`config.mk`:
```
export PLATFORM = ihp-sg13g2
export DESIGN_NAME = mux_n_1_pipe
export DESIGN_NICKNAME = d
export VERILOG_FILES = /design/src/rtl/mux_n_1_pipe.sv
export SDC_FILE = /design/constraint.sdc
export NUM_CORES = 1
export LEC_CHECK = 0
export BUFFER_PORTS_ARGS = -buffer_cell sg13g2_buf_2
export CAP_MARGIN = 20
export CORE_MARGIN = 25
export CORE_UTILIZATION = 41
export CTS_BUF_LIST = sg13g2_buf_16
export DETAILED_ROUTE_END_ITERATION = 8
export PLACE_DENSITY = 0.77
export SLEW_MARGIN = 20
export SYNTH_ARGS = -nofsm -noshare
export SYNTH_HDL_FRONTEND = slang
export SYNTH_SLANG_ARGS = --single-unit
```
`constraint.sdc`:
```
create_clock -name clk_i -period 1 [get_ports clk_i]
set_input_delay 0.1 -clock clk_i [delete_from_list [all_inputs] [get_ports clk_i]]
set_output_delay 0.1 -clock clk_i [all_outputs]
set_load 0.01 [all_outputs]
```
`src/rtl/mux_n_1_pipe.sv`:
```
// rtl/mux_n_1_pipe.sv - N-way WIDTH-bit select with registered valid/ready output stage
// Optional second (skid) output register enabled by MUX_N_1_SKID_EN.
module mux_n_1_pipe #(
   parameter  int WIDTH = 32,
   parameter  int N     = 3,
   localparam int SEL_W = $clog2(N)
) (
   input  logic               clk_i,
   input  logic               rst_ni,
   input  logic [N*WIDTH-1:0] data_i,
   input  logic [SEL_W-1:0]   sel_i,
   input  logic               valid_i,
   output logic               ready_o,
   output logic [WIDTH-1:0]   data_out_o,
   output logic               valid_o,
   input  logic               ready_i,
   input  logic               clr_err_i,
   output logic               err_o,
   output logic [7:0]         err_cnt_o
);

   logic [WIDTH-1:0] sel_data;
   logic             sel_legal;
   logic             in_hs;
   logic             out_hs;
   logic             illegal_acc;

   logic [WIDTH-1:0] out_data_q, out_data_d;
   logic             out_valid_q, out_valid_d;
   logic             err_q, err_d;
   logic [7:0]       err_cnt_q, err_cnt_d;

   // Out-of-range selects match no input and fall through to zero.
   always_comb begin
      sel_data  = '0;
      sel_legal = 1'b0;
      for (int k = 0; k < N; k++) begin
         if (sel_i == SEL_W'(k)) begin
            sel_data  = data_i[k*WIDTH +: WIDTH];
            sel_legal = 1'b1;
         end
      end
   end

   assign in_hs       = valid_i && ready_o;
   assign out_hs      = out_valid_q && ready_i;
   assign illegal_acc = in_hs && !sel_legal;

`ifdef MUX_N_1_SKID_EN
   logic [WIDTH-1:0] skid_data_q, skid_data_d;
   logic             skid_valid_q, skid_valid_d;

   // Ready is a pure register output, breaking the ready_i -> ready_o path.
   assign ready_o = !skid_valid_q;

   always_comb begin
      out_data_d   = out_data_q;
      out_valid_d  = out_valid_q;
      skid_data_d  = skid_data_q;
      skid_valid_d = skid_valid_q;
      if (skid_valid_q && out_hs) begin
         out_data_d   = skid_data_q;
         skid_valid_d = 1'b0;
      end else if (in_hs && (!out_valid_q || ready_i)) begin
         out_data_d  = sel_data;
         out_valid_d = 1'b1;
      end else if (in_hs) begin
         skid_data_d  = sel_data;
         skid_valid_d = 1'b1;
      end else if (out_hs) begin
         out_valid_d = 1'b0;
      end
   end

   always_ff @(posedge clk_i or negedge rst_ni) begin
      if (!rst_ni) begin
         skid_data_q  <= '0;
         skid_valid_q <= 1'b0;
      end else begin
         skid_data_q  <= skid_data_d;
         skid_valid_q <= skid_valid_d;
      end
   end
`else
   assign ready_o = !out_valid_q || ready_i;

   always_comb begin
      out_data_d  = out_data_q;
      out_valid_d = out_valid_q;
      if (in_hs) begin
         out_data_d  = sel_data;
         out_valid_d = 1'b1;
      end else if (out_hs) begin
         out_valid_d = 1'b0;
      end
   end
`endif

   // A new illegal event outranks a simultaneous clear.
   always_comb begin
      err_d     = err_q;
      err_cnt_d = err_cnt_q;
      if (illegal_acc) begin
         err_d = 1'b1;
         if (clr_err_i) begin
            err_cnt_d = 8'd1;
         end else if (err_cnt_q != 8'hFF) begin
            err_cnt_d = err_cnt_q + 8'd1;
         end
      end else if (clr_err_i) begin
         err_d     = 1'b0;
         err_cnt_d = 8'd0;
      end
   end

   always_ff @(posedge clk_i or negedge rst_ni) begin
      if (!rst_ni) begin
         out_data_q  <= '0;
         out_valid_q <= 1'b0;
         err_q       <= 1'b0;
         err_cnt_q   <= 8'd0;
      end else begin
         out_data_q  <= out_data_d;
         out_valid_q <= out_valid_d;
         err_q       <= err_d;
         err_cnt_q   <= err_cnt_d;
      end
   end

   assign data_out_o = out_data_q;
   assign valid_o    = out_valid_q;
   assign err_o      = err_q;
   assign err_cnt_o  = err_cnt_q;

endmodule

```
`ihp-sg13g2_excerpts/config.mk`:
```
# From ihp-sg13g2/config.mk (excerpt)
# The design's config.mk overrides what is set with ?=.
export DONT_USE_CELLS += \
sg13g2_lgcp_1 \
sg13g2_sighold \
sg13g2_slgcp_1 \
sg13g2_dfrbp_2
export IO_PLACER_V ?= Metal2
export IO_PLACER_H ?= Metal3
export MIN_ROUTING_LAYER    ?= Metal2
export MAX_ROUTING_LAYER    ?= Metal5
```
`ihp-sg13g2_excerpts/tech.lef`:
```
# From ihp-sg13g2/lef/sg13g2_tech.lef (excerpt)
LAYER Metal1
  TYPE ROUTING ;
  DIRECTION HORIZONTAL ;
  PITCH 0.42 ;
  WIDTH 0.16 ;
END Metal1
LAYER Metal2
  TYPE ROUTING ;
  DIRECTION VERTICAL ;
  PITCH 0.48 ;
  WIDTH 0.20 ;
END Metal2
LAYER Metal3
  TYPE ROUTING ;
  DIRECTION HORIZONTAL ;
  PITCH 0.42 ;
  WIDTH 0.20 ;
END Metal3
LAYER Metal4
  TYPE ROUTING ;
  DIRECTION VERTICAL ;
  PITCH 0.48 ;
  WIDTH 0.20 ;
END Metal4
LAYER Metal5
  TYPE ROUTING ;
  DIRECTION HORIZONTAL ;
  PITCH 0.42 ;
  WIDTH 0.20 ;
END Metal5
# From ihp-sg13g2/lef/sg13g2_stdcell.lef (excerpt)
SITE CoreSite
  CLASS CORE ;
  SIZE 0.48 BY 3.78 ;
END CoreSite
```
`ihp-sg13g2_excerpts/setRC.tcl`:
```
# From ihp-sg13g2/setRC.tcl (excerpt)
# Resistance in kohm and capacitance in pF, per um of wire. Final timing uses extracted values instead.
set_layer_rc -layer Metal2 -resistance 2.53519E-03 -capacitance 1.69121E-04
set_layer_rc -layer Metal3 -resistance 1.54329E-03 -capacitance 1.82832E-04
set_layer_rc -layer Metal4 -resistance 6.31424E-04 -capacitance 1.66454E-04
set_layer_rc -layer Metal5 -resistance 6.84051E-04 -capacitance 8.57431E-05
set_wire_rc -signal -resistance 2.07259E-03 -capacitance 1.73072E-04
set_wire_rc -clock -resistance 2.48603E-03 -capacitance 1.44812E-04
```
`ihp-sg13g2_excerpts/cells.lib`:
```
/* An excerpt, not the whole library; the values are those that the flow read. It holds, for a
   selection of cell families, the type with the most instances after synthesis (run 1). It also
   covers part of the worst setup path after layout (run 1). Delay tables are given for some arcs of
   that path, cut to the rows and columns near its slews and loads. Where several tables fit an
   arc's edges, the slowest sets its delay; tables that set no delay on this path are left out. The
   other tables are samples, cut to their first index points. Other cells, attributes and tables are
   omitted. */
/* ihp-sg13g2/lib/sg13g2_stdcell_typ_1p20V_25C.lib */
library (sg13g2_stdcell_typ_1p20V_25C) {
  delay_model : table_lookup;
  capacitive_load_unit (1,pf);
  leakage_power_unit : "1pW";
  time_unit : "1ns";
  voltage_unit : "1V";
  input_threshold_pct_fall : 50;
  input_threshold_pct_rise : 50;
  nom_temperature : 25;
  nom_voltage : 1.2;
  output_threshold_pct_fall : 50;
  output_threshold_pct_rise : 50;
  slew_lower_threshold_pct_fall : 20;
  slew_lower_threshold_pct_rise : 20;
  slew_upper_threshold_pct_fall : 80;
  slew_upper_threshold_pct_rise : 80;
  operating_conditions (sg13g2_stdcell_typ_1p20V_25C) {
    process : 1;
    temperature : 25;
    voltage : 1.2;
  }
  lu_table_template (TIMING_DELAY_7x7ds1) {
    variable_1 : input_net_transition;
    variable_2 : total_output_net_capacitance;
  }
  power_lut_template (passive_POWER_7x1ds1) {
    variable_1 : input_transition_time;
  }
  cell (sg13g2_a21oi_1) {
    area : 9.072;
    cell_leakage_power : 114.477;
    pin (Y) {
      direction : "output";
      function : "!((A1*A2)+B1)";
      max_capacitance : 0.3;
    }
    pin (A1) {
      direction : "input";
      capacitance : 0.00301392;
    }
    pin (A2) {
      direction : "input";
      capacitance : 0.00304949;
    }
    pin (B1) {
      direction : "input";
      capacitance : 0.00287829;
    }
  }
  cell (sg13g2_buf_1) {
    area : 7.2576;
    cell_leakage_power : 110.317;
    pin (X) {
      direction : "output";
      function : "A";
      max_capacitance : 0.3;
    }
    pin (A) {
      direction : "input";
      capacitance : 0.00226339;
    }
  }
  cell (sg13g2_buf_4) {
    area : 14.5152;
    pin (X) {
      direction : "output";
      function : "A";
      max_capacitance : 1.2;
      timing () {
        related_pin : "A";
        timing_sense : positive_unate;
        timing_type : combinational;
        cell_fall (TIMING_DELAY_7x7ds1) {
          index_1 ("0.0186, 0.0966, 0.174");
          index_2 ("0.001, 0.0936");
          values ( \
            "0.0624446, 0.126646", \
            "0.0998451, 0.165055", \
            "0.124525, 0.191821" \
          );
        }
      }
    }
    pin (A) {
      direction : "input";
      capacitance : 0.00370215;
    }
  }
  cell (sg13g2_dfrbpq_1) {
    area : 48.9888;
    cell_leakage_power : 510.516;
    pin (Q) {
      direction : "output";
      function : "IQ";
      max_capacitance : 0.3;
      timing () {
        related_pin : "CLK";
        timing_sense : non_unate;
        timing_type : rising_edge;
        cell_fall (TIMING_DELAY_7x7ds1) {
          index_1 ("0.0186, 0.0966");
          index_2 ("0.001, 0.0234");
          values ( \
            "0.154285, 0.209118", \
            "0.191894, 0.246853" \
          );
        }
      }
    }
    pin (CLK) {
      direction : "input";
      capacitance : 0.00276968;
      internal_power () {
        rise_power (passive_POWER_7x1ds1) {
          index_1 ("0.0186, 0.0966");
          values ( \
            "0.0110468, 0.0106605" \
          );
        }
      }
    }
    pin (D) {
      direction : "input";
      capacitance : 0.00141962;
    }
    pin (RESET_B) {
      direction : "input";
      capacitance : 0.00508666;
    }
    ff (IQ,IQN) {
      clear : "RESET_B'";
      clocked_on : "CLK";
      next_state : "D";
    }
  }
  cell (sg13g2_mux2_1) {
    area : 18.144;
    cell_leakage_power : 246.339;
    pin (X) {
      direction : "output";
      function : "(!S*A0)+(S*A1)";
      max_capacitance : 0.3;
      timing () {
        related_pin : "S";
        timing_sense : negative_unate;
        timing_type : combinational;
        when : "(A0 * !A1)";
        cell_fall (TIMING_DELAY_7x7ds1) {
          index_1 ("0.0966, 0.174, 0.3294");
          index_2 ("0.001, 0.0234, 0.039");
          values ( \
            "0.171992, 0.237997, 0.274246", \
            "0.193266, 0.259153, 0.295551", \
            "0.223782, 0.289763, 0.326061" \
          );
        }
      }
    }
    pin (A0) {
      direction : "input";
      capacitance : 0.00278055;
    }
    pin (A1) {
      direction : "input";
      capacitance : 0.00288461;
    }
    pin (S) {
      direction : "input";
      capacitance : 0.00505031;
    }
  }
  cell (sg13g2_nand2b_2) {
    area : 14.5152;
    pin (Y) {
      direction : "output";
      function : "!(!A_N*B)";
      max_capacitance : 0.6;
      timing () {
        related_pin : "B";
        timing_sense : negative_unate;
        timing_type : combinational;
        cell_rise (TIMING_DELAY_7x7ds1) {
          index_1 ("0.0186, 0.0966");
          index_2 ("0.001, 0.0468");
          values ( \
            "0.0202435, 0.0865096", \
            "0.0386663, 0.129232" \
          );
        }
      }
    }
    pin (A_N) {
      direction : "input";
      capacitance : 0.00219968;
    }
    pin (B) {
      direction : "input";
      capacitance : 0.00561566;
    }
  }
  cell (sg13g2_nor2_1) {
    area : 7.2576;
    cell_leakage_power : 82.9235;
    pin (Y) {
      direction : "output";
      function : "!(A+B)";
      max_capacitance : 0.3;
    }
    pin (A) {
      direction : "input";
      capacitance : 0.00304068;
    }
    pin (B) {
      direction : "input";
      capacitance : 0.00291906;
    }
  }
  cell (sg13g2_nor4_1) {
    area : 10.8864;
    pin (Y) {
      direction : "output";
      function : "!(A+B+C+D)";
      max_capacitance : 0.3;
      timing () {
        related_pin : "B";
        timing_sense : negative_unate;
        timing_type : combinational;
        cell_rise (TIMING_DELAY_7x7ds1) {
          index_1 ("0.0186, 0.0966");
          index_2 ("0.001, 0.0234");
          values ( \
            "0.110973, 0.377816", \
            "0.136035, 0.404107" \
          );
        }
      }
    }
    pin (A) {
      direction : "input";
      capacitance : 0.00298675;
    }
    pin (B) {
      direction : "input";
      capacitance : 0.003003;
    }
    pin (C) {
      direction : "input";
      capacitance : 0.00297233;
    }
    pin (D) {
      direction : "input";
      capacitance : 0.00283259;
    }
  }
}
```
# Word-level counts from Yosys, hierarchy flattened
# Index checks and enable logic that the tools add are counted.
[classes] n_eq_ne=3 n_reduce_logical=11 n_addsub=1 muxes=14
[op_table] op="32-bit 2-to-1 mux" n=3
[op_table] op="8-bit 2-to-1 mux" n=4
[op_table] op="8-bit by 1-bit adder with 8-bit output (second input constant)" n=1
[op_table] op="8-bit != test (second input constant)" n=1
[op_table] op="1-bit 2-to-1 mux" n=7
[op_table] op="2-bit nonzero test" n=3
[op_table] op="1-bit logical AND" n=3
[op_table] op="2-bit by 1-bit == test with 1-bit output (second input constant)" n=1
[op_table] op="2-bit == test (second input constant)" n=1
[op_table] op="1-bit zero test" n=2
[op_table] op="2-bit zero test" n=1
[op_table] op="2-bit AND reduction" n=1
[op_table] op="1-bit logical OR" n=1
[totals] wordCells=33 regBits=42 inputBits=103

# Logic depth before layout (Yosys ltp)
# Gate-level depths: netlist (run 1).
[logic_depth] word_depth=8 depth_mapped=6

# Least setup slack after synthesis (run 1)
# Ideal clock, no wire load.
[synth_path] path_kind="register to register" startpoint="register out_valid_q, in the netlist valid_o" endpoint="register err_cnt_q[6], in the netlist err_cnt_o[6]" path_stages_with_launch=5 setup_time_ns=0.122 t_required_ns=0.878 synth_period_minus_slack_ns=1.011 t_arrival_ns=0.889 path_slack_ns=-0.011 path_cell_list="dfrbpq_1 nand2b_2 nand4_1 nor4_1 mux2_1"
[synth_between] elab_chain_cells=6
[synth_rtl] item="start, declared" line_no="29" text="logic out_valid_q, out_valid_d;"
[synth_rtl] item="start signal, assigned" line_no="124" text="out_valid_q <= out_valid_d;"
[synth_rtl] item="1-bit zero test *" line_no="85" text="assign ready_o = !out_valid_q || ready_i;"
[synth_rtl] item="1-bit logical OR *" line_no="85"
[synth_rtl] item="via ready_o" line_no="13" text="output logic ready_o,"
[synth_rtl] item="1-bit logical AND *" line_no="45" text="assign in_hs = valid_i && ready_o;"
[synth_rtl] item="1-bit logical AND *" line_no="47" text="assign illegal_acc = in_hs && !sel_legal;"
[synth_rtl] item="2-bit nonzero test (no line)"
[synth_rtl] item="2-bit AND reduction (no line)"
[synth_rtl] item="end signal, assigned" line_no="126" text="err_cnt_q <= err_cnt_d;"
[synth_rtl] item="end, declared" line_no="31" text="logic [7:0] err_cnt_q, err_cnt_d;"
# The timed path passes the listed nets; every way through them passes the cells marked *.
# A chain may end at the register's enable or synchronous reset.

# Worst setup path in the final report (run 1)
[layout_path] startpoint="register out_valid_q, in the netlist valid_o" endpoint="register err_cnt_q[6], in the netlist err_cnt_o[6]"
[layout_between] elab_chain_cells=6
[layout_rtl] item="1-bit zero test *" line_no="85"
[layout_rtl] item="1-bit logical OR *" line_no="85"
[layout_rtl] item="1-bit logical AND *" line_no="45"
[layout_rtl] item="1-bit logical AND *" line_no="47"
[layout_rtl] item="2-bit nonzero test (no line)"
[layout_rtl] item="2-bit AND reduction (no line)"
# Mark *: on every way between the ends. The rest lies on a longest branch, timed or not.

# The excerpt's cells in the synthesized netlist (run 1)
[synth_cells_by_type] cell="dfrbpq_1" n=42 total_area_um2=2057.5
[synth_cells_by_type] cell="a21oi_1" n=38 total_area_um2=344.7
[synth_cells_by_type] cell="nor2_1" n=36 total_area_um2=261.3
[synth_cells_by_type] cell="mux2_1" n=35 total_area_um2=635.0
[synth_cells_by_type] cell="buf_1" n=18 total_area_um2=130.6
[synth_cells_by_type] cell="nand2b_2" n=1 total_area_um2=14.5
[synth_cells_by_type] cell="nor4_1" n=1 total_area_um2=10.9
[synth_cells_by_type] cell="types not in the excerpt (13)" n=63 total_area_um2=624.8
[synth_cells_by_type] cell="all cells" n=234 total_area_um2=4079.4

# Worst setup path after layout (run 1), arc by arc
# Extracted parasitics: loads include the wires, and delays are computed at the effective capacitance, not at the whole load.
[layout_path_start] path_kind="register to register" launch_clock_arrival_ns=0.1585
[layout_path_arcs] cell="dfrbpq_1" arc="CLK -> Q" edges="rise -> fall" wire_delay_in_ns=0.0000 input_slew_ns=0.0220 fanout=2 output_load_pF=0.0126 cell_delay_ns=0.1842
[layout_path_arcs] cell="nand2b_2" arc="B -> Y" edges="fall -> rise" wire_delay_in_ns=0.0001 input_slew_ns=0.0469 fanout=2 output_load_pF=0.0083 cell_delay_ns=0.0389
[layout_path_arcs] cell="nand4_1" arc="A -> Y" edges="rise -> fall" wire_delay_in_ns=0.0001 input_slew_ns=0.0342 fanout=1 output_load_pF=0.0048 cell_delay_ns=0.0932
[layout_path_arcs] cell="buf_4" arc="A -> X" edges="fall -> fall" wire_delay_in_ns=0.0000 input_slew_ns=0.0905 fanout=6 output_load_pF=0.0265 cell_delay_ns=0.1147
[layout_path_arcs] cell="nor4_1" arc="B -> Y" edges="fall -> rise" wire_delay_in_ns=0.0001 input_slew_ns=0.0357 fanout=1 output_load_pF=0.0065 cell_delay_ns=0.1817
[layout_path_arcs] cell="mux2_1" arc="S -> X" edges="rise -> fall" wire_delay_in_ns=0.0001 input_slew_ns=0.1758 fanout=1 output_load_pF=0.0022 cell_delay_ns=0.1971
[layout_path_end] t_arrival_ns=0.9688 t_required_ns=1.0413 path_slack_ns=0.0725

==> results.md, run 1 <==
- Status: complete, no violations
- Syn_area_per_cell: 17.44 um^2
- CP Cell Sequence: nand2b_2, nand4_1, buf_4, nor4_1, mux2_1
- Final period utilization: 0.9275
- CP max stage delay: 0.20 ns
- Clock root cell: buf_16
- CTS H-Tree Depth: 3
- CTS max path bufs: 2
- Core area: 9718 um^2
- Filler instances: 507
- DR WL Metal4: 87 um
- CTS Buf Count: 9
- Area share of the largest cell type after synthesis: 0.5044
- Fin util: 0.6318
- Worst Path Buf+Inv: 1
- Total power density per cell area: 837.7 nW/um^2
- Post-route ant nets: 0
- Register area share after synthesis: 0.5044
- Number of DRC markers in iteration 0: 128
- Crit-path slowest cell: mux2_1
- Maximum VDD drop: 18.87 mV
- Ranking of synthesized cells by area: dfrbpq_1, mux2_1, a22oi_1, a21oi_1, nor2_1
- Number of global-route vias before repair: 2465
- Critical Path RT: 1.04 ns
- Most numerous cell in the Yosys netlist: dfrbpq_1
- Die Ht: 149.8 um
- Via count: 2326
- Worst-Skew Late Latency: 0.16 ns
- Vias per cell: 5.512
- Max-fanout violation count: 0
- Post-DP HPWL: 10.61 mm
- Worst Setup SP: valid_o$_DFFE_PN0P_
- DRT Pass-1 Iters: 4
- Yosys top cell by area: dfrbpq_1
- Reg2reg start: valid_o$_DFFE_PN0P_
- Final nets: 521
- GRT Overall Usage: 0.07215
- First-pass GRT wire length: 17.43 mm
- HP Class: in -> reg
- Fin. max-slew vios: 0
- Worst setup EP type: flip-flop
- Setup violators final: 0
- IO Port Bufs: 145
- Antenna violations before repair: 0
- Gpl congestion: 0.6115
- Worst Tran Pin Value: 0.2342 ns
- WL Metal3: 5.856 mm
- Fmax: 1078 MHz
- Simple-gate share of the synthesized area: 0.1205
- Critical Path AT: 0.97 ns
- Hold Startpoint: clr_err_i
- Top sig layer: Metal4
- DR WL/cell: 29.20 um
- DRC Markers: 0
- Netlist Area Pre-Place: 4081 um^2
- Row count: 26
- Area grow syn2layout: 50.47%
- RSZ-0062 raised after global routing: yes
- Main synth FF type: dfrbpq_1
- Synth Instances: 234
- Largest family of logic cells by synthesized area: compound AO/OA/AOI/OAI gates
- Max_cap viols: 0
- CP max FO: 6
- Clock sinks: 42
- Warnings from Yosys: 1
- Synth Register Bits: 42
- Share of cells above drive strength 1: 0.4171
- Initial Util: 0.4199
- Metal2 Wirelength: 6.377 mm
- Clock-pin slew on the worst setup and hold paths: 0.02 ns
- Multiplexer share of the synthesized area: 0.1557
- Endpoints failing hold: 0
- Die ar.: 22430 um^2
- Synth top cells by count: dfrbpq_1, a21oi_1, nor2_1
- # Taps: 0
- I/O pins: 146
- Setup crit start kind: flip-flop
- Syn_nets: 337
- Compound-Gate Fraction of Synth Area: 0.1785
- Critical path class: reg -> reg
- Clock Skew: 0.003189 ns
- Distinct cell type count after synthesis: 20
- Largest net degree at the start of global routing: 9
- ANT cells: 0
- Grt ovf: 0
- XOR/XNOR share of the synthesized area: 0
- Final WL: 12.32 mm
- Cell class contributing the biggest share of worst-path delay: simple AND/OR/NAND/NOR gates
- CTS tree: done
- Chip width: 149.8 um
- Relative slew slack: 0.9066
- Final instance area: 6140 um^2
- Post-DP Area: 5683 um^2
- Leakage: 270.5 nW
- Crit path time final: 0.9275 ns
==> repair_timing <==
item / CTS / global route
endpoints found under the setup margin: 0 / 22
gates resized for setup: 0 / 5
hold endpoints to repair: 0 / 0
setup buffers: 0 / 1
hold buffers: 0 / 0
==> flip-flops by register name, summed over array words and instances, names as in the netlist <==
name and flops:
data_out_o 32, err_cnt_o 8, err_o 1, valid_o 1
==> final timing paths <==
check	to	depth (start not counted)	slack [ns]
hold reg to reg	data_out_o[20]$_DFFE_PN0P_	2	0.30
hold / removal	err_cnt_o[1]$_DFFE_PN0P_	2	0.11
setup / recovery	err_cnt_o[6]$_DFFE_PN0P_	5	0.07
max in group asynchronous	data_out_o[10]$_DFFE_PN0P_	2	0.51
min in group asynchronous	data_out_o[25]$_DFFE_PN0P_	1	0.19
setup reg to reg	err_cnt_o[6]$_DFFE_PN0P_	5	0.07
==> worst register-to-register path, delay by kind of cell (launching register included) <==
family | cells | stage delay, ns
buf+inv | 1 | 0.11
flops | 1 | 0.18
mux | 1 | 0.20
simple gates | 3 | 0.31
==> cells in the final DEF (no fill, tap or decap), types with 4 or more instances in the layout <==
cell type / n
a21oi_1: 38
a22oi_1: 32
buf_1: 28
buf_16: 9
buf_2: 159
buf_8: 4
dfrbpq_1: 42
inv_1: 11
mux2_1: 35
nor2_1: 36
nor3_1: 6
o21ai_1: 4
==> routing by layer <==
layer / global-route usage / vias up
Metal2: 0.1731 / 1036
Metal4: 0 / 0
Metal5: 0 / -
Metal3: 0.1212 / 27
Metal1: - / 1263
==> layout make-up <==
class / count / area (um^2) / share of cell area
flip-flops and latches: 42 / 2058 / 0.3351
inverters: 5 / 27.22 / 0.004433
clock inverters: 6 / 32.66 / 0.005319
clock buffers: 9 / 408.2 / 0.06649
repair buffers: 192 / 1755 / 0.2858
multi-input cells: 168 / 1860 / 0.3029
==> cells by family (layout without fill, tap and decap cells) <==
group                  after synthesis  after routing
AO/OA/AOI/OAI                       74             74
AND/OR/NAND/NOR                     59             59
flip-flops                          42             42
multiplexers                        35             35
buffers and inverters               24            212
==> power breakdown <==
group	switching (mW)	internal, mW
registers	0.0660	2.49
logic	0.346	0.389
clock network	0.533	1.32
total	0.945	4.20
==> through the flow <==
step	cells	setup slack, ns	hold WS [ns]	setup TNS (ns)	power (mW)
after global placement	406	0.02326	0.2738	0	3.280
after floorplan	234	0.01284	0.1968	0	2.855
after detailed placement	406	-0.01022	0.2733	-0.01022	3.302
after CTS	421	0.003557	0.1003	0	5.175
final	422	0.07246	0.1136	0	5.143
after global routing	422	-0.01630	0.1115	-0.03311	5.314
No activity file was read; power rests on OpenSTA's default activity.
==> run 2, diff against run 1 <==
--- a/config.mk
+++ b/config.mk
@@ -7,11 +7,13 @@
 export LEC_CHECK = 0
 export BUFFER_PORTS_ARGS = -buffer_cell sg13g2_buf_2
 export CAP_MARGIN = 20
+export CELL_PAD_IN_SITES_DETAIL_PLACEMENT = 0
+export CELL_PAD_IN_SITES_GLOBAL_PLACEMENT = 1
 export CORE_MARGIN = 25
-export CORE_UTILIZATION = 41
+export CORE_UTILIZATION = 31
 export CTS_BUF_LIST = sg13g2_buf_16
 export DETAILED_ROUTE_END_ITERATION = 8
-export PLACE_DENSITY = 0.77
+export PLACE_DENSITY_LB_ADDON = 0.1
 export SLEW_MARGIN = 20
 export SYNTH_ARGS = -nofsm -noshare
 export SYNTH_HDL_FRONTEND = slang
==> run 2 against run 1 <==
Compared with the run above: sequential cell count did not move; sequential power barely moved; combinational power fell by 0.7%; via count fell by 2.2%; first-iteration DRC count fell by 32%; design area rose by 0.62%.
==> results.md, run 2 (synthesis results as in run 1) <==
- Status: complete, no violations
- Clock root cell: buf_16
- Max_cap viols: 0
- Setup repair bufs after CTS: 0
- Vias per cell: 5.351
- Crit path capture: err_cnt_o[4]$_DFFE_PN0P_
- DRC Markers: 0
- Die Ht: 164.7 um
- Post-DP HPWL: 10.71 mm
- Worst Setup SP: valid_o$_DFFE_PN0P_
- DRT Pass-1 Iters: 4
- Filler instances: 773
- CP max FO: 6
- Initial Util: 0.3258
- Maximum VDD drop: 19.31 mV
- Worst Tran Pin Value: 0.1967 ns
- Worst hold margin: 0.1128 ns
- IO Port Bufs: 145
- Fmax: 1071 MHz
- Relative slew slack: 0.9216
- Number of DRC markers in iteration 0: 87
- CTS H-Tree Depth: 3
- Worst Path Buf+Inv: 1
- DP Cell Count: 410
- Worst R2R Setup Slack: 0.07 ns
- Switching power: 0.9587 mW
- Gpl congestion: 0.5438
- Worst-Skew Late Latency: 0.16 ns
- Core area: 12520 um^2
- Crit path time final: 0.9334 ns
- Critical path class: reg -> reg
- Chip width: 164.7 um
- Flop pwr share: 0.494
- Number of global-route vias before repair: 2487
- Crit-path slowest cell: and4_1
- Largest register FFs: 32
- Crit path depth: 5
- P_int: 4.198 mW
- Endpoints failing hold: 0
- Clock sinks: 42
- Total power density per cell area: 834.8 nW/um^2
- HP Class: in -> reg
- Final nets: 524
- Share of cells above drive strength 1: 0.4188
- Non-filler cells, final: 425
- First-pass GRT wire length: 17.73 mm
- CTS Buf Count: 9
- Worst R2R Path Depth: 5
- CTS tree: done
- Grt ovf: 0
- RSZ-0062 raised after global routing: no
- CTS max path bufs: 2
- Reg2reg start: valid_o$_DFFE_PN0P_
- Critical Path RT: 1.04 ns
- Die ar.: 27140 um^2
- I/O pins: 146
- Total Power: 5.157 mW
- Antenna violations before repair: 0
- Setup crit start kind: flip-flop
- Clock-pin slew on the worst setup and hold paths: 0.02 ns
- Final period utilization: 0.9334
- Worst setup EP type: flip-flop
- Combinational power share: 0.142
- CP Cell Sequence: nand2b_2, buf_2, and4_1, nand3_1, mux2_1
- Fin. max-slew vios: 0
- Largest net degree at the start of global routing: 9
- Setup violators final: 0
- Commonest non-fill, non-tap cell in the layout: buf_2
- Hold Buf Count CTS: 0
- Row count: 29
- Via count: 2274
- R2r endpoint: err_cnt_o[4]$_DFFE_PN0P_
- Final WL: 12.53 mm
- DR WL/cell: 29.48 um
- CP max stage delay: 0.25 ns
- # Taps: 0
- ANT cells: 0
- Critical Path AT: 0.98 ns
- Post-route ant nets: 0
- Leakage: 436.6 nW
- Max-fanout violation count: 0
- GRT Overall Usage: 0.06107
- Sw frac: 0.1859
- Most frequent cells in the layout: buf_2, dfrbpq_1, a21oi_1, nor2_1, mux2_1
- Area grow syn2layout: 51.40%
- Cell class contributing the biggest share of worst-path delay: simple AND/OR/NAND/NOR gates
- Clock Skew: 0.002230 ns
- Clock power frac: 0.365
[run 2: area by class of cell]
| class | count | area (um^2) | share of cell area |
|---|---|---|---|
| clock buffer | 9 | 408.2 | 0.06608 |
| timing repair buffer | 195 | 1796 | 0.2907 |
| clock inverter | 6 | 32.66 | 0.005286 |
| multi-input combinational | 168 | 1856 | 0.3004 |
| inverter | 5 | 27.22 | 0.004405 |
| sequential | 42 | 2058 | 0.3330 |
[run 2: how the worst min path moves through the flow]
stage	from	endpoint	slack (ns)	cells after the start
final	clr_err_i	err_cnt_o[1]$_DFFE_PN0P_	0.11	2
after global routing	clr_err_i	err_cnt_o[1]$_DFFE_PN0P_	0.11	2
after CTS	clr_err_i	err_cnt_o[1]$_DFFE_PN0P_	0.11	2
after detailed placement	clr_err_i	err_cnt_o[1]$_DFFE_PN0P_	0.28	2
after global placement	clr_err_i	err_cnt_o[1]$_DFFE_PN0P_	0.27	2
after floorplan	rst_ni	data_out_o[0]$_DFFE_PN0P_	0.20	0
[run 2: what timing repair did]
item,4_1_cts,5_1_grt
endpoints found under the hold margin,0,0
resized for setup,0,4
endpoints found under the setup margin,0,10
[run 2: power by group through the flow]
stage	clock, mW	sequential (mW)	combinational, mW
finish	1.88	2.55	0.730
global route	1.98	2.56	0.813
CTS	1.91	2.55	0.746
detailed placement	0	2.56	0.744
global placement	0	2.56	0.739
floorplan	0	2.60	0.257
[run 2: through the flow]
stage | TNS (ns) | setup slack [ns] | area [um^2] | utilization
5_1_grt | 0 | 0.007926 | 6178 | 0.4933
2_1_floorplan | 0 | 0.01284 | 4081 | -
3_5_place_dp | -0.01176 | -0.01176 | 5730 | 0.4575
3_3_place_gp | 0 | 0.03318 | 5730 | 0.4575
6_report | 0 | 0.06662 | 6178 | 0.4933
4_1_cts | 0 | 0.05734 | 6171 | 0.4928
[run 2: per-layer routing]
layer,track usage,routed length [um],up-vias
Metal2,0.1431,6496,1004
Metal4,0,0,0
Metal1,-,-,1270
Metal3,0.1051,6035,0
Metal5,0,0,-
==> run 3, diff against run 2 <==
--- a/config.mk
+++ b/config.mk
@@ -10,10 +10,11 @@
 export CELL_PAD_IN_SITES_DETAIL_PLACEMENT = 0
 export CELL_PAD_IN_SITES_GLOBAL_PLACEMENT = 1
 export CORE_MARGIN = 25
-export CORE_UTILIZATION = 31
+export CORE_UTILIZATION = 30
 export CTS_BUF_LIST = sg13g2_buf_16
 export DETAILED_ROUTE_END_ITERATION = 8
 export PLACE_DENSITY_LB_ADDON = 0.1
+export RECOVER_POWER = 25
 export SLEW_MARGIN = 20
 export SYNTH_ARGS = -nofsm -noshare
 export SYNTH_HDL_FRONTEND = slang
==> run 3 against run 2 <==
Compared with the run above: final cell count unchanged; sequential power about the same; highest routed layer is now Metal4; via count up 0.84%; routed wire length up 2.1%; combinational power up 2%; non-clock buffer count unchanged; utilization down 1.9 points; largest power group unchanged.
==> results.md, run 3 (synthesis results as in run 1) <==
- # Taps: 0
- Initial Util: 0.3098
- P_int: 4.209 mW
- IO Port Bufs: 145
- Post-route ant nets: 0
- Crit-path slowest cell: and4_1
- DR WL Metal4: 44 um
- Largest register FFs: 32
- CTS tree: done
- Maximum VDD drop: 8.494 mV
- DRC Markers: 0
- Footprint of the multi-input gates: 1874 um^2
- RSZ-0062 raised after global routing: no
- I/O pins: 146
- Area grow syn2layout: 53.09%
- Post-DP HPWL: 10.82 mm
- Fin. max-slew vios: 0
- DRT Pass-1 Iters: 4
- CTS H-Tree Depth: 3
- Reg area: 2058 um^2
- Switching power: 0.9593 mW
- Grt ovf: 0
- Clock Skew: 0.002746 ns
- Final period utilization: 0.9437
- Fmax: 1060 MHz
- Critical path class: reg -> reg
- Die ar.: 27760 um^2
- Sw frac: 0.1856
- ANT cells: 0
- Filler instances: 827
- Worst setup margin: 0.05631 ns
- Fin util: 0.4742
- CTS Buf Count: 9
- Share of cells above drive strength 1: 0.4118
- Number of DRC markers in iteration 0: 94
- Row count: 30
- Clock-pin slew on the worst setup and hold paths: 0.02 ns
- Worst Tran Pin Value: 0.2539 ns
- Commonest non-fill, non-tap cell in the layout: buf_2
- First-pass GRT wire length: 18.51 mm
- Total Power: 5.169 mW
- Relative slew slack: 0.8988
- Setup violators final: 0
- Final WL: 12.80 mm
- Worst-Skew Late Latency: 0.16 ns
- HP Class: in -> reg
- Worst setup EP type: flip-flop
- Endpoints failing hold: 0
- WL Metal3: 6.062 mm
- Flop pwr share: 0.493
- Clock root cell: buf_16
- Via count: 2293
- Metal2 Wirelength: 6.691 mm
- CP Cell Sequence: nand2b_2, buf_2, and4_1, nand3_1, mux2_1
- GRT Overall Usage: 0.06116
- Vias per cell: 5.395
- Chip width: 166.6 um
- Most frequent cells in the layout: buf_2, dfrbpq_1, a21oi_1, nor2_1, mux2_1
- Die Ht: 166.6 um
- Max-fanout violation count: 0
- Combinational power share: 0.144
- Status: complete, no violations
- Pre-CTS WS: 0.02746 ns
- CTS max path bufs: 2
- Antenna violations before repair: 0
- DR WL/cell: 30.11 um
- Top sig layer: Metal4
- CP max FO: 6
- Critical Path AT: 0.99 ns
- CP max stage delay: 0.25 ns
- Leakage: 470.6 nW
- Final nets: 524
- Largest net degree at the start of global routing: 9
- Clock sinks: 42
- Max_cap viols: 0
- Number of global-route vias before repair: 2512
- Total power density per cell area: 827.5 nW/um^2
- Final TNS setup: 0 ns
- Critical Path RT: 1.04 ns
- Core area: 13170 um^2
- Crit path time final: 0.9437 ns
- Gpl congestion: 0.5622
- Clock power frac: 0.363
- Setup crit start kind: flip-flop
## run 3: cell types whose count changed in the layout (fill, tap and decap cells not counted)
cell    previous run  this run
nor3_1             6         5
nor4_2             0         1
nor3_2             0         1
buf_16             9        10
buf_1             27        32
buf_4              6         5
buf_8              3         5
buf_2            159       152
nor4_1             1         0
## run 3: what timing repair did
action                                  CTS  global route
setup buffers                             0             2
hold buffers                              0             0
endpoints found under the setup margin    0             6
resized for setup                         0             3
## run 3: critical path, delay by kind of cell, from the launching register on
kind / cells / cell delay, ns
multiplexers: 1 / 0.15
AND/OR/NAND/NOR: 3 / 0.42
buffers and inverters: 1 / 0.09
flip-flops: 1 / 0.18
## run 3: power groups by stage
| stage | Sequential [mW] | Combinational (mW) | Clock (mW) |
|---|---|---|---|
| global route | 2.56 | 0.830 | 1.99 |
| CTS | 2.55 | 0.766 | 1.92 |
| floorplan | 2.60 | 0.257 | 0 |
| finish | 2.55 | 0.746 | 1.88 |
| global placement | 2.56 | 0.763 | 0 |
| detailed placement | 2.56 | 0.763 | 0 |
## run 3: layer usage
layer | track usage | vias up
Metal5 | 0 | -
Metal2 | 0.1437 | 1020
Metal1 | - | 1265
Metal3 | 0.1049 | 8
Metal4 | 0 | 0
## run 3: final cells by class
class,instances,area share
timing repair buffer,195,0.2957
sequential,42,0.3294
clock buffer,9,0.06535
clock inverter,6,0.005228
multi-input combinational,168,0.3000
inverter,5,0.004357
## run 3: final timing paths
kind | start | cells after the start | slack [ns] | end
min in group asynchronous | rst_ni | 2 | 0.37 | err_cnt_o[4]$_DFFE_PN0P_
setup / recovery | valid_o$_DFFE_PN0P_ | 5 | 0.06 | err_cnt_o[4]$_DFFE_PN0P_
hold / removal | clr_err_i | 2 | 0.1 | err_cnt_o[1]$_DFFE_PN0P_
setup reg to reg | valid_o$_DFFE_PN0P_ | 5 | 0.06 | err_cnt_o[4]$_DFFE_PN0P_
max in group asynchronous | rst_ni | 2 | 0.42 | data_out_o[10]$_DFFE_PN0P_
hold reg to reg | err_o$_DFFE_PN0P_ | 2 | 0.29 | err_o$_DFFE_PN0P_
## run 3: metrics by stage
step                      cells  instance area, um^2  hold WS, ns
after floorplan             234                 4081       0.1968
after global placement      408                 5773       0.2698
after detailed placement    408                 5773       0.2677
after CTS                   423                 6214      0.08583
after global routing        425                 6247      0.09993
final                       425                 6247      0.09836
